===== src/rtl/switch_reader_pkg.sv =====
// Shared constants for the switch/button read-back block.
// Read-select encodings and the default sampling period.
package switch_reader_pkg;
  localparam int CONF_DATA_W = 16;
  localparam logic RSEL_SW = 1'b0;
  localparam logic RSEL_BTN = 1'b1;
  localparam int DEBOUNCE_DEFAULT = 50000;
endpackage


===== src/rtl/switch_reader_debounce_bit.sv =====
// One input bit: two-flop synchroniser, tick sample, stable level.
// A level is accepted once two consecutive ticks agree.
module debounce_bit
  import switch_reader_pkg::*;
(
  input  logic clk_i,
  input  logic reset_i,
  input  logic tick_i,
  input  logic raw_i,
  output logic stable_o
);
  logic sync1_q, sync2_q;
  logic samp_q, samp_d;
  logic stab_q, stab_d;

  always_comb begin
    samp_d = samp_q;
    stab_d = stab_q;
    if (tick_i) begin
      samp_d = sync2_q;
      if (sync2_q == samp_q) stab_d = sync2_q;
    end
  end

  always_ff @(posedge clk_i) begin
    if (reset_i) begin
      sync1_q <= 1'b0;
      sync2_q <= 1'b0;
      samp_q  <= 1'b0;
      stab_q  <= 1'b0;
    end else begin
      sync1_q <= raw_i;
      sync2_q <= sync1_q;
      samp_q  <= samp_d;
      stab_q  <= stab_d;
    end
  end

  assign stable_o = stab_q;
endmodule


===== src/rtl/switch_reader.sv =====
// Debounced DIP switches and sticky button events,
// returned through a registered one-cycle read port.
module switch_reader
  import switch_reader_pkg::*;
#(
  parameter int DEBOUNCE_CYCLES = DEBOUNCE_DEFAULT,
  parameter int N_BTN = 4
) (
  input  logic                   clk,
  input  logic                   reset,
  input  logic [CONF_DATA_W-1:0] switches,
  input  logic [N_BTN-1:0]       btns,
  input  logic                   conf_ren,
  input  logic                   conf_rsel,
  output logic [CONF_DATA_W-1:0] conf_rdata,
  output logic                   conf_rvalid
);
  localparam int NB = CONF_DATA_W + N_BTN;
  localparam int CW = (DEBOUNCE_CYCLES > 1) ?
                      $clog2(DEBOUNCE_CYCLES) : 1;
  localparam logic [CW-1:0] CNT_MAX = CW'(DEBOUNCE_CYCLES - 1);

  logic [CW-1:0] cnt_q, cnt_d;
  logic          tick;

  logic [NB-1:0] raw, db;
  logic [CONF_DATA_W-1:0] sw_db;
  logic [N_BTN-1:0] btn_db, btn_prev_q, btn_rise;
  logic [N_BTN-1:0] ev_q, ev_d;
  logic [CONF_DATA_W-1:0] ev_ext;

  logic [CONF_DATA_W-1:0] rdata_q, rdata_d;
  logic                   rvalid_q, rvalid_d;

  assign raw    = {btns, switches};
  assign sw_db  = db[CONF_DATA_W-1:0];
  assign btn_db = db[NB-1:CONF_DATA_W];

  for (genvar i = 0; i < NB; i++) begin : g_db
    debounce_bit u_db (
      .clk_i   (clk),
      .reset_i (reset),
      .tick_i  (tick),
      .raw_i   (raw[i]),
      .stable_o(db[i])
    );
  end

  always_comb begin
    tick  = (cnt_q == CNT_MAX);
    cnt_d = tick ? '0 : cnt_q + 1'b1;
  end

  // A rise landing on a clearing read wins, so no press is lost.
  always_comb begin
    btn_rise = btn_db & ~btn_prev_q;
    ev_ext = '0;
    ev_ext[N_BTN-1:0] = ev_q;
    ev_d = ev_q;
    if (conf_ren && conf_rsel == RSEL_BTN) ev_d = '0;
    ev_d = ev_d | btn_rise;
    rvalid_d = conf_ren;
    rdata_d  = rdata_q;
    if (conf_ren)
      rdata_d = (conf_rsel == RSEL_BTN) ? ev_ext : sw_db;
  end

  always_ff @(posedge clk) begin
    if (reset) begin
      cnt_q      <= '0;
      btn_prev_q <= '0;
      ev_q       <= '0;
      rdata_q    <= '0;
      rvalid_q   <= 1'b0;
    end else begin
      cnt_q      <= cnt_d;
      btn_prev_q <= btn_db;
      ev_q       <= ev_d;
      rdata_q    <= rdata_d;
      rvalid_q   <= rvalid_d;
    end
  end

  assign conf_rdata  = rdata_q;
  assign conf_rvalid = rvalid_q;
endmodule


===== config.mk =====
export PLATFORM = asap7
export DESIGN_NAME = switch_reader
export DESIGN_NICKNAME = d
export VERILOG_FILES = /design/src/rtl/switch_reader_pkg.sv /design/src/rtl/switch_reader_debounce_bit.sv /design/src/rtl/switch_reader.sv
export SDC_FILE = /design/constraint.sdc
export NUM_CORES = 1
export LEC_CHECK = 0
export BUFFER_PORTS_ARGS = -buffer_cell BUFx2_ASAP7_75t_R
export CAP_MARGIN = 20
export CORE_ASPECT_RATIO = 2
export CORE_MARGIN = 1
export CORE_UTILIZATION = 30
export CORNER = TC
export DETAILED_ROUTE_END_ITERATION = 16
export PLACE_DENSITY = 0.52
export SLEW_MARGIN = 10
export SYNTH_ARGS = -nofsm -noshare
export SYNTH_HDL_FRONTEND = slang
export SYNTH_SLANG_ARGS = --single-unit

===== constraint.sdc =====
# times in ps, capacitances in fF
create_clock -name clk -period 289 [get_ports clk]
set_input_delay 57.8 -clock clk [delete_from_list [all_inputs] [get_ports clk]]
set_output_delay 57.8 -clock clk [all_outputs]
set_load 5 [all_outputs]

---- After elaboration in Yosys (flattened, before gate mapping) ----
Cells that the tools add are included.
word-level totals
  register bits ........................... 121
  input port bits ......................... 24
  output and inout bits ................... 17
  logic and storage cells ................. 134
cells by class
  add/subtract/negate cells ............... 1
  equality and inequality tests ........... 21
  multiplexer cells ....................... 2
  bitwise logic cells ..................... 3
  reductions and logical operators ........ 22
operators with widths
  cell                                                              number
  2-bit AND reduction                                               20
  1-bit == test                                                     20
  16-bit by 1-bit adder with 16-bit output (second input constant)  1
  16-bit == test (second input constant)                            1
  16-bit two-way mux                                                1
  4-bit AND                                                         1
  4-bit two-way mux                                                 1
  4-bit inverter                                                    1
  4-bit bitwise OR                                                  1
  2-bit OR reduction                                                1
  1-bit logical AND                                                 1

---- Logic depth before layout (Yosys ltp) ----
Gate-level depths: netlist of the first run.
  word-level depth ........................ 3
  gate-level depth with buffers ........... 7
  depth with buffers taken out ............ 5

---- Hierarchy ----
A second synthesis of the first run with hierarchy kept.
unflattened totals
  cells, all modules ...................... 488
  area total of the unflattened synthesis .. 67.141 um^2
modules (own cells, without submodules)
  module         instances  cells an instance  area each (um^2)  seq. area each (um^2)
  debounce_bit   20         15                 2.085             1.166
  switch_reader  1          188                25.442            11.956

---- Least setup slack after synthesis of the first run ----
OpenSTA, ideal clock, no wires.
  path type ............................... register to register
  start point ............................. register cnt_q[0]
  end point ............................... register g_db[1].u_db.stab_q
  setup time .............................. 21.4 ps
  arrival ................................. 312.4 ps
  required time ........................... 267.6 ps
  slack ................................... -44.7 ps
  cell stages (with the launch flop) ...... 8
  buffers on the path ..................... 2
  clock period less this slack ............ 333.7 ps
  cells stage by stage .................... DFFHQNx1 > OR4x1 > BUFx6f > OR5x1 > OR3x2 > BUFx6f > OR4x1 > NAND3x1
on the way
  word-level cells in the longest chain between the ends .. 2
RTL lines
  what                                  RTL line                          source
  start: declaration                    switch_reader.sv:23               logic [CW-1:0] cnt_q, cnt_d;
  start signal: assignment              switch_reader.sv:76               cnt_q <= cnt_d;
  16-bit == test                        switch_reader.sv:50               tick = (cnt_q == CNT_MAX);
  2-bit AND reduction (no source line)  n/a
  end signal: assignment                switch_reader_debounce_bit.sv:35  stab_q <= stab_d;
  end: declaration                      switch_reader_debounce_bit.sv:14  logic stab_q, stab_d;
Every way passes these cells.
A chain may end at the register's enable or synchronous reset.

---- Worst setup path after layout of the first run ----
  start point ............................. register cnt_q[3]
  end point ............................... register g_db[4].u_db.stab_q
on the way
  word-level cells in the longest chain between the ends .. 2
RTL lines
  what                                  RTL line
  16-bit == test                        switch_reader.sv:50
  2-bit AND reduction (no source line)  n/a
  end signal: assignment                switch_reader_debounce_bit.sv:35
  end: declaration                      switch_reader_debounce_bit.sv:14
Every way passes these cells.

==> results.md, run 1 <==
- Utilization after layout: 38.6%
- Sequential fraction of design power: 35.9%
- Worst slew pin tran: 86.2 ps
- Final Skew: 7.16 ps
- Clk Latency, worst-skew pair: 79 ps
- FF-to-FF Start: cnt_q[3]$_SDFF_PP0_
- Cell Area, Placed: 76.8 um2
- Status: completed
- Detailed Route Iter0 Violations: 112
- Simple-gate share of the synthesized area: 26.1%
- Max clock buf depth: 2
- Starting density of the core: 30.3%
- Synthesized Nets: 508
- Hold slack final: 14.2 ps
- Max H-tree Level: 4
- M2 Routed Length: 487 um
- Slew HR: 73.1%
- Setup TNS: 0 ps
- Post-CTS Repair Setup Buffers: 0
- CP Capture Type: flop
- Static Leak: 79.9 nW
- Full die area: 298 um2
- Largest family of logic cells by synthesized area: simple AND/OR/NAND/NOR gates
- Gate Count Post-Synth: 484
- Combinational power share: 3.8%
- Die Y: 23.4 um
- Worst-path fanout max: 8
- Largest net degree at the start of global routing: 35
- Synth area leaders: DFFHQNx1 (51%), OA211x2 (6.1%), NAND2x1 (5.3%)
- Endpoints failing hold: 0
- Vias/cell: 5.63
- CORE AREA: 227 um2
- Maximum VDD drop: 6.23 mV
- M4 wire len: 65 um
- Final setup fails: 0
- Grt ovf: 0
- Via count: 4146
- P_int: 1.13 mW
- Std-Cell Rows: 79
- CTS sink cnt: 121
- Worst path arrival time: 349 ps
- Primary FF master, synth: DFFHQNx1
- Synthesis-stage register bit count: 121
- Final period demand of the worst path: 289 ps
- Synth cell types: 27
- Hold crit path type: in2reg
- First-pass GRT wire length: 1.84 mm
- Critical Path Source: cnt_q[3]$_SDFF_PP0_
- Post-synthesis sequential area ratio: 51.2%
- Die W: 12.7 um
- Synth-to-layout area growth: 27.3%
- Crit start category: flop
- N_diodes: 0
- Post-synthesis compound-gate area fraction: 14.2%
- Worst path cell trace: OR4x1 > OR5x1 > OR3x2 > OR4x1 > NAND3x1
- Final instance area: 87.6 um2
- Top Ports: 41
- CP max stage cell: OR5x1
- Min-delay src: btns[0]
- Share of synthesized registers carrying an async set or reset: 0%
- CP required: 349 ps
- CTS root buf: BUFx8
- Filler cells: 1026
- Fin. max-slew vios: 0
- Post-synthesis xor/xnor area fraction: 0.699%
- Maxcap violations: 0
- Most frequent CP cell: OR4x1
- FMAX: 3460 MHz
- First-pass detailed-route iteration total: 4
- DRC Markers: 0
- Net Sw Frac: 21.3%
- Clock power share: 60.3%
- Remaining antenna violation count: 0
- Port Buffers: 40
- Layout cell share with drive strength beyond 1: 36.3%
- Mapped cell area: 68.8 um2
- DRT Wirelength: 1.10 mm
- CP peak stage delay: 57 ps
- Vias in the first global route: 3891
- Top cell type's share of synthesized area: 51.2%
- HPWL reported at the end of detailed placement: 734 um
- Setup CP Type: reg2reg
- Setup repair after global routing missed its margin: yes
- Switching Power: 0.306 mW
- Area leader, netlist: DFFHQNx1
- CTS tree: done
- DR WL/cell: 1.49 um
- Routability cong.: 0.519
- Total track usage: 4.77%
- Ys Warns: 1
- Total CTS buffers: 17
- Final nets: 590
- M3 WL: 522 um
- Clock-pin slew on the worst setup and hold paths: 13 ps
- Avg Inst Size Synth: 0.142 um2
- Synthesized-area fraction occupied by adder cells: 0%
- PD cells: 16400 nW/um2
- Tcrit/Tclk final: 99.9%
==> power groups by stage <==
stage	registers (mW)	logic [mW]	clock network (mW)
2_1_floorplan	0.530	0.0376	0
3_3_place_gp	0.530	0.0503	0
3_5_place_dp	0.530	0.0505	0
4_1_cts	0.517	0.0550	0.877
5_1_grt	0.517	0.0575	0.893
6_report	0.517	0.0543	0.868
==> cell usage after synthesis (2+ instances only) <==
library cell and count:
AND4x1 3, OAI21x1 5, BUFx6f 2, DFFHQNx1 121, AND3x1 14, OA211x2 36, OR3x1 23, AO21x1 5
OR2x2 10, OR4x2 8, XNOR2x2 2, OR4x1 16, OA21x2 5, INVx1 75, NAND3x1 16, NAND2x1 42
OR5x1 3, NOR2x1 21, AO22x1 4, AOI211x1 20, AND2x2 25, BUFx2 23
==> cell type report <==
class	instances	area (um2)	area share, %
clock inverters	9	1.39	1.58
flip-flops and latches	121	35.3	40.3
inverters	75	3.28	3.74
repair buffers	87	6.91	7.89
multi-input cells	264	28.5	32.5
well taps	158	4.61	5.26
clock buffers	23	7.70	8.78
==> critical path, delay by kind of cell (launching register included) <==
kind	cells	cell delay, ps
simple gates	5	215
flops	1	53
==> cells in the final DEF, fill, tap and decap left out <==
cell type / synthesis / routed
BUFx3: 0 / 24
AND2x4: 0 / 1
BUFx16f: 0 / 16
AO22x1: 4 / 4
OAI21x1: 5 / 5
OR4x2: 8 / 8
OR5x1: 3 / 3
BUFx2: 23 / 60
BUFx24: 0 / 5
CKINVDCx6p67: 0 / 1
NOR3x1: 1 / 1
NAND3x1: 16 / 16
OA21x2: 5 / 5
AND2x2: 25 / 24
XOR2x2: 1 / 1
OR4x1: 16 / 16
AND4x1: 3 / 3
OR2x4: 1 / 1
AOI211x1: 20 / 20
INVx6: 0 / 4
OR3x2: 1 / 3
BUFx10: 0 / 1
CKINVDCx5p33: 0 / 1
AO21x1: 5 / 5
NOR2x1: 21 / 21
BUFx8: 0 / 1
INVx5: 0 / 1
DFFHQNx1: 121 / 121
OR2x2: 10 / 10
OA211x2: 36 / 36
AND3x1: 14 / 14
OR3x1: 23 / 23
XNOR2x2: 2 / 2
INVx3: 0 / 2
BUFx6f: 2 / 3
NAND2x1: 42 / 42
INVx1: 75 / 75
==> registers in the layout, summed over array words and instances, names as in the netlist <==
register            cells
cnt_q                  16
g_db.u_db.stable_o     20
btn_prev_q              4
conf_rdata             16
g_db.u_db.samp_q       20
g_db.u_db.sync1_q      20
ev_q                    4
g_db.u_db.sync2_q      20
conf_rvalid             1
==> stage by stage <==
step | total power, mW | std cells | setup WS (ps)
floorplan | 0.567 | 484 | -26.7
global placement | 0.580 | 683 | -4.61
detailed placement | 0.580 | 683 | -7.19
CTS | 1.45 | 737 | -1.57
global route | 1.47 | 737 | -5.32
finish | 1.44 | 737 | 0.155
==> cells by family (layout without fill, tap and decap cells) <==
logic type             count (synthesis)  after routing
AO/OA/AOI/OAI                         75             75
XOR/XNOR                               3              3
buffers and inverters                101            194
flip-flops                           121            121
AND/OR/NAND/NOR                      184            186
==> layer usage <==
layer  up-vias  track usage [%]  share of wire [%]
M2        2228             10.7                 44
M4          23             1.99                5.9
M6           0                0                  0
M1        1783                -                  -
M7           -                0                  0
M5           0             1.79                2.2
M3         112             9.03                 47
==> final timing paths <==
path / endpoint / slack [ps] / cells past startpoint
setup / recovery: g_db[4].u_db.stable_o$_SDFFE_PP0P_ / 0.2 / 5
hold / removal: g_db[16].u_db.sync1_q$_SDFF_PP0_ / 14 / 3
setup reg to reg: g_db[4].u_db.stable_o$_SDFFE_PP0P_ / 0.2 / 5
hold reg to reg: g_db[15].u_db.sync2_q$_SDFF_PP0_ / 45 / 1
==> repair_timing <==
item | 4_1_cts | 5_1_grt
hold endpoints to repair | 20 | 0
hold buffers | 20 | 0
gates resized for setup | 1 | 2
pin swaps | 2 | 4
setup endpoints to repair | 15 | 15
cloned | 2 | 0
Note: power is estimated with default switching activity, not from simulation.
==> run 2: changes to the inputs <==
- CTS_BUF_LIST: unset -> BUFx16f_ASAP7_75t_R
- REMOVE_ABC_BUFFERS: unset -> 1
- SYNTH_HIERARCHICAL: unset -> 1
- SYNTH_MINIMUM_KEEP_SIZE: unset -> 0
==> results.md, run 2 <==
- Cell Area, Placed: 76.0 um2
- Final instance area: 83.8 um2
- Final setup fails: 0
- Ys Warns: 52
- R2r endpoint: g_db[16].u_db/stable_o$_SDFFE_PP0P_
- Primary FF master, synth: DFFHQNx1
- DRC Markers: 0
- CTS root buf: BUFx16f
- Worst-path fanout max: 46
- CP max stage cell: OR5x1
- Top Ports: 41
- Final Skew: 5.74 ps
- Largest net degree at the start of global routing: 65
- Top cell type's share of synthesized area: 52.6%
- WHS Endpoint: g_db[17].u_db/sync1_q$_SDFF_PP0_
- CORE AREA: 222 um2
- CTS tree: done
- CP Capture Type: flop
- Commonest non-fill, non-tap cell in the layout: DFFHQNx1
- Maxcap violations: 0
- Synth area leaders: DFFHQNx1 (53%), NOR2x1 (6.9%), NAND2x1 (6.6%)
- Clk Latency, worst-skew pair: 58 ps
- Post-synthesis sequential area ratio: 52.6%
- CP top delay family: simple AND/OR/NAND/NOR gates
- Worst-case reg-to-reg path depth: 6
- Worst path cell trace: OR3x1 > OR5x1 > NOR2x2 > BUFx24 > AO21x1 > AO32x1
- CP required: 331 ps
- DR WL/cell: 1.40 um
- HPWL reported at the end of detailed placement: 676 um
- Total power: 1.33 mW
- Worst path arrival time: 321 ps
- FMAX: 3580 MHz
- Layout cell share with drive strength beyond 1: 34.7%
- N_diodes: 0
- Hold slack final: 19.4 ps
- First-pass GRT wire length: 1.73 mm
- CTS sink cnt: 121
- Total track usage: 4.50%
- Commonest cells post-synth: DFFHQNx1 (121), INVx1 (67), NOR2x1 (53), NAND2x1 (51), AND2x2 (27)
- CP bufs+invs: 1
- Area leader, netlist: DFFHQNx1
- Setup CP Type: reg2reg
- Via count: 3951
- Fin. max-slew vios: 0
- Min-delay src: btns[1]
- Vias/cell: 5.43
- First-pass detailed-route iteration total: 3
- Post-CTS Repair Setup Buffers: 0
- Filler cells: 1050
- Status: completed
- Synth cell types: 22
- Grt ovf: 0
- Share of synthesized registers carrying an async set or reset: 0%
- Setup repair after global routing missed its margin: no
- FF-to-FF Start: cnt_q[1]$_SDFF_PP0_
- Mapped cell area: 67.1 um2
- Most frequent cells in the layout: DFFHQNx1 (121), INVx1 (68), NOR2x1 (52)
- Max clock buf depth: 2
- PD cells: 15800 nW/um2
- WHS Path Cells: 2
- Avg Inst Size Synth: 0.138 um2
- Crit start category: flop
- Max H-tree Level: 4
- Starting density of the core: 30.3%
- Routability cong.: 0.490
- Slew HR: 58.4%
- Hold crit path type: in2reg
- Final nets: 582
- Worst slew pin tran: 133 ps
- Port Buffers: 40
- Die Y: 23.2 um
- CP peak stage delay: 58 ps
- Maximum VDD drop: 9.02 mV
- Area of the multi-input gates: 26.6 um2
- Total CTS buffers: 17
- Clock-pin slew on the worst setup and hold paths: 11 ps
- Full die area: 291 um2
- Synthesis-stage register bit count: 121
- Most frequent cell after synthesis: DFFHQNx1
- Std-Cell Rows: 78
- Synth-to-layout area growth: 24.8%
- Tcrit/Tclk final: 96.7%
- Detailed Route Iter0 Violations: 77
- Reg area: 35.3 um2
- Die W: 12.6 um
- Static Leak: 81.6 nW
- Remaining antenna violation count: 0
- DRT Wirelength: 1.02 mm
- Endpoints failing hold: 0
- Gate Count Post-Synth: 488
- Final period demand of the worst path: 280 ps
- Worst reg-to-reg setup slack: 9 ps
- Vias in the first global route: 3801
run 2: changes by cell type after synthesis, moves of 9 or more:
| cell | delta |
|---|---|
| INVx3 | +20 |
| AO21x1 | +15 |
| AO32x1 | +24 |
| BUFx2 | -16 |
| OA21x2 | +9 |
| NOR2x1 | +32 |
| NAND3x1 | -16 |
| OR3x1 | -18 |
| OR4x1 | -10 |
| OA211x2 | -10 |
| NAND2x1 | +9 |
| AOI211x1 | -16 |
run 2: logic make-up (layout without fill, tap and decap cells):
kind of cell	count (synthesis)	after routing	synth area share, %
buffers and inverters	97	180	7.95
flip-flops	121	121	52.6
XOR/XNOR	4	4	0.955
AO/OA/AOI/OAI	94	94	15.5
AND/OR/NAND/NOR	172	172	23.0
run 2: area by class of cell:
class	instances	area share, %
flip-flops and latches	121	42.1
clock inverters	10	0.748
repair buffers	61	6.30
clock buffers	22	8.42
multi-input cells	270	31.7
inverters	87	5.24
well taps	156	5.43
run 2: timing repair:
item                       CTS  global route
setup endpoints to repair    0            17
gates resized for setup      0             1
hold buffers                 0             0
run 2: worst max-delay path by stage:
stage / end / slack, ps / cells past startpoint / startpoint
final: g_db[16].u_db/stable_o$_SDFFE_PP0P_ / 9 / 6 / cnt_q[1]$_SDFF_PP0_
after detailed placement: g_db[19].u_db/stable_o$_SDFFE_PP0P_ / 10 / 6 / cnt_q[1]$_SDFF_PP0_
after floorplan: g_db[0].u_db/samp_q$_SDFFE_PP0P_ / -233 / 4 / cnt_q[0]$_SDFF_PP0_
after CTS: g_db[6].u_db/stable_o$_SDFFE_PP0P_ / 10 / 6 / cnt_q[1]$_SDFF_PP0_
after global routing: g_db[16].u_db/stable_o$_SDFFE_PP0P_ / 1 / 6 / cnt_q[1]$_SDFF_PP0_
after global placement: g_db[19].u_db/stable_o$_SDFFE_PP0P_ / 12 / 6 / cnt_q[1]$_SDFF_PP0_
run 2: through the flow:
| stage | worst slack (ps) | std cells | TNS [ps] | util [%] |
|---|---|---|---|---|
| final | 9.45 | 727 | 0 | 37.8 |
| after global routing | 1.32 | 727 | 0 | 37.8 |
| after CTS | 10.3 | 727 | 0 | 37.7 |
| after detailed placement | 9.68 | 695 | 0 | 34.3 |
| after global placement | 12.0 | 695 | 0 | 34.3 |
| after floorplan | -233 | 478 | -9151 | - |
run 2: routing by layer:
metal | global-route usage (%) | vias to the layer above | routed length (um)
M3 | 7.81 | 111 | 439
M4 | 1.83 | 21 | 66
M5 | 1.72 | 0 | 21
M1 | - | 1734 | -
M2 | 10.9 | 2085 | 488
M6 | 0 | 0 | 0
M7 | 0 | - | 0
run 2: where the power goes:
part | switching [mW] | leakage (nW) | internal, mW
sequential | 0.00565 | 26.8 | 0.509
clock | 0.240 | 11.8 | 0.527
combinational | 0.0243 | 42.9 | 0.0186
total | 0.270 | 81.6 | 1.05
==> run 3: changes to the inputs <==
- PLACE_DENSITY: 0.52 -> 0.46
- SKIP_CTS_REPAIR_TIMING: unset -> 1
==> results.md, run 3 (synthesis gave the netlist of run 2 again) <==
- DR WL/cell: 1.45 um
- Final setup fails: 0
- Remaining antenna violation count: 0
- Critical Path Source: cnt_q[2]$_SDFF_PP0_
- Clock-pin slew on the worst setup and hold paths: 11 ps
- Final Skew: 7.24 ps
- Port Buffers: 40
- First-pass detailed-route iteration total: 4
- CP Capture Type: flop
- Clock power share: 54.4%
- Largest net degree at the start of global routing: 46
- Worst reg-to-reg setup slack: 6 ps
- CTS tree: done
- Utilization after layout: 37.1%
- Vias in the first global route: 3754
- FMAX: 3530 MHz
- Static Leak: 78.6 nW
- FF-to-FF Start: cnt_q[2]$_SDFF_PP0_
- Endpoints failing hold: 0
- Detailed Route Iter0 Violations: 72
- Hold slack final: 15.1 ps
- Routability cong.: 0.500
- Clk Latency, worst-skew pair: 60 ps
- Net Sw Frac: 21.4%
- DRT Wirelength: 1.05 mm
- Setup CP Type: reg2reg
- Most frequent cells in the layout: DFFHQNx1 (121), INVx1 (70), NOR2x1 (53)
- Final nets: 579
- Crit start category: flop
- First-pass GRT wire length: 1.75 mm
- Filler cells: 1072
- Worst slew pin tran: 104 ps
- Switching Power: 0.263 mW
- CTS root buf: BUFx16f
- Fin. max-slew vios: 0
- CORE AREA: 222 um2
- Final period demand of the worst path: 283 ps
- Total track usage: 4.70%
- Max H-tree Level: 4
- HPWL reported at the end of detailed placement: 702 um
- Status: completed
- Maximum VDD drop: 9.33 mV
- Worst path arrival time: 325 ps
- CP peak stage delay: 55 ps
- Commonest non-fill, non-tap cell in the layout: DFFHQNx1
- Setup TNS: 0 ps
- Worst-case reg-to-reg path depth: 6
- Hold crit path type: in2reg
- Vias/cell: 5.49
- P_int: 0.963 mW
- R2r endpoint: g_db[18].u_db/stable_o$_SDFFE_PP0P_
- Worst-path fanout max: 44
- Top Ports: 41
- Max clock buf depth: 2
- Layout cell share with drive strength beyond 1: 33.8%
- Combinational power share: 3.5%
- Grt ovf: 0
- Via count: 3972
- PD cells: 14900 nW/um2
- CTS sink cnt: 121
- Total CTS buffers: 17
- Slew HR: 67.4%
- Die W: 12.6 um
- Std-Cell Rows: 78
- CP required: 331 ps
- DRC Markers: 0
- Full die area: 291 um2
- Worst path cell trace: OR3x1 > OR5x1 > NOR2x1 > BUFx10 > AO21x1 > AO32x1
- Worst Setup EP: g_db[18].u_db/stable_o$_SDFFE_PP0P_
- Die Y: 23.2 um
- Setup repair after global routing missed its margin: yes
- Tcrit/Tclk final: 98.0%
- Maxcap violations: 0
- N_diodes: 0
- Synth-to-layout area growth: 22.6%
- Starting density of the core: 30.3%
- Sequential fraction of design power: 42.0%
- CP max stage cell: DFFHQNx1
[run 3: changes by cell type in the layout (fill, tap and decap cells not counted)]
cell and delta:
BUFx24 -1, NOR2x2 -1, BUFx3 -5, INVx5 -1, BUFx10 +2, BUFx6f +1, INVx3 +2, INVx1 +2
INVx2 +1, BUFx16f -4, NOR2x1 +1
[run 3: per-stage QoR]
| stage | area [um2] | total power, mW | cells | setup WS [ps] |
|---|---|---|---|---|
| after floorplan | 66.2 | 0.548 | 478 | -233 |
| after global placement | 75.6 | 0.571 | 692 | 8.69 |
| after detailed placement | 75.6 | 0.570 | 692 | 7.80 |
| after CTS | 82.2 | 1.24 | 724 | 11.7 |
| after global routing | 82.3 | 1.26 | 724 | -0.384 |
| final | 82.3 | 1.23 | 724 | 5.80 |
[run 3: power groups by stage]
| stage | clock, mW | sequential [mW] | combinational (mW) |
|---|---|---|---|
| after floorplan | 0 | 0.527 | 0.0218 |
| after global placement | 0 | 0.527 | 0.0440 |
| after detailed placement | 0 | 0.527 | 0.0439 |
| after CTS | 0.678 | 0.515 | 0.0440 |
| final | 0.667 | 0.515 | 0.0433 |
| after global routing | 0.695 | 0.515 | 0.0462 |
[run 3: worst min-delay path by stage]
stage | startpoint | end | cells after the start
detailed placement | g_db[11].u_db/sync1_q$_SDFF_PP0_ | g_db[11].u_db/sync2_q$_SDFF_PP0_ | 1
global placement | g_db[3].u_db/sync1_q$_SDFF_PP0_ | g_db[3].u_db/sync2_q$_SDFF_PP0_ | 1
finish | switches[1] | g_db[1].u_db/sync1_q$_SDFF_PP0_ | 2
floorplan | g_db[0].u_db/sync1_q$_SDFF_PP0_ | g_db[0].u_db/sync2_q$_SDFF_PP0_ | 1
global route | switches[0] | g_db[0].u_db/sync1_q$_SDFF_PP0_ | 2
CTS | btns[0] | g_db[16].u_db/sync1_q$_SDFF_PP0_ | 2
[run 3: layout make-up]
class	count	area [um2]	area share, %
Inverter	87	4.39	5.33
Clock inverter	14	0.816	0.992
Tap cell	156	4.55	5.53
Timing Repair Buffer	58	4.96	6.02
Sequential cell	121	35.3	42.9
Clock buffer	18	5.77	7.02
Multi-Input combinational cell	270	26.5	32.2
[run 3: layer usage]
| layer | global-route usage (%) | wire length (um) | vias to the layer above |
|---|---|---|---|
| M4 | 2.00 | 57 | 16 |
| M3 | 8.50 | 475 | 120 |
| M5 | 1.86 | 24 | 0 |
| M2 | 10.9 | 493 | 2108 |
| M1 | - | - | 1728 |
| M6 | 0 | 0 | 0 |
| M7 | 0 | 0 | - |
[run 3: worst max-delay path: cells and delay by family (launching register included)]
family          cells  cell delay [ps]
buf+inv             1               37
simple gates        3              108
flops               1               55
compound gates      2               49
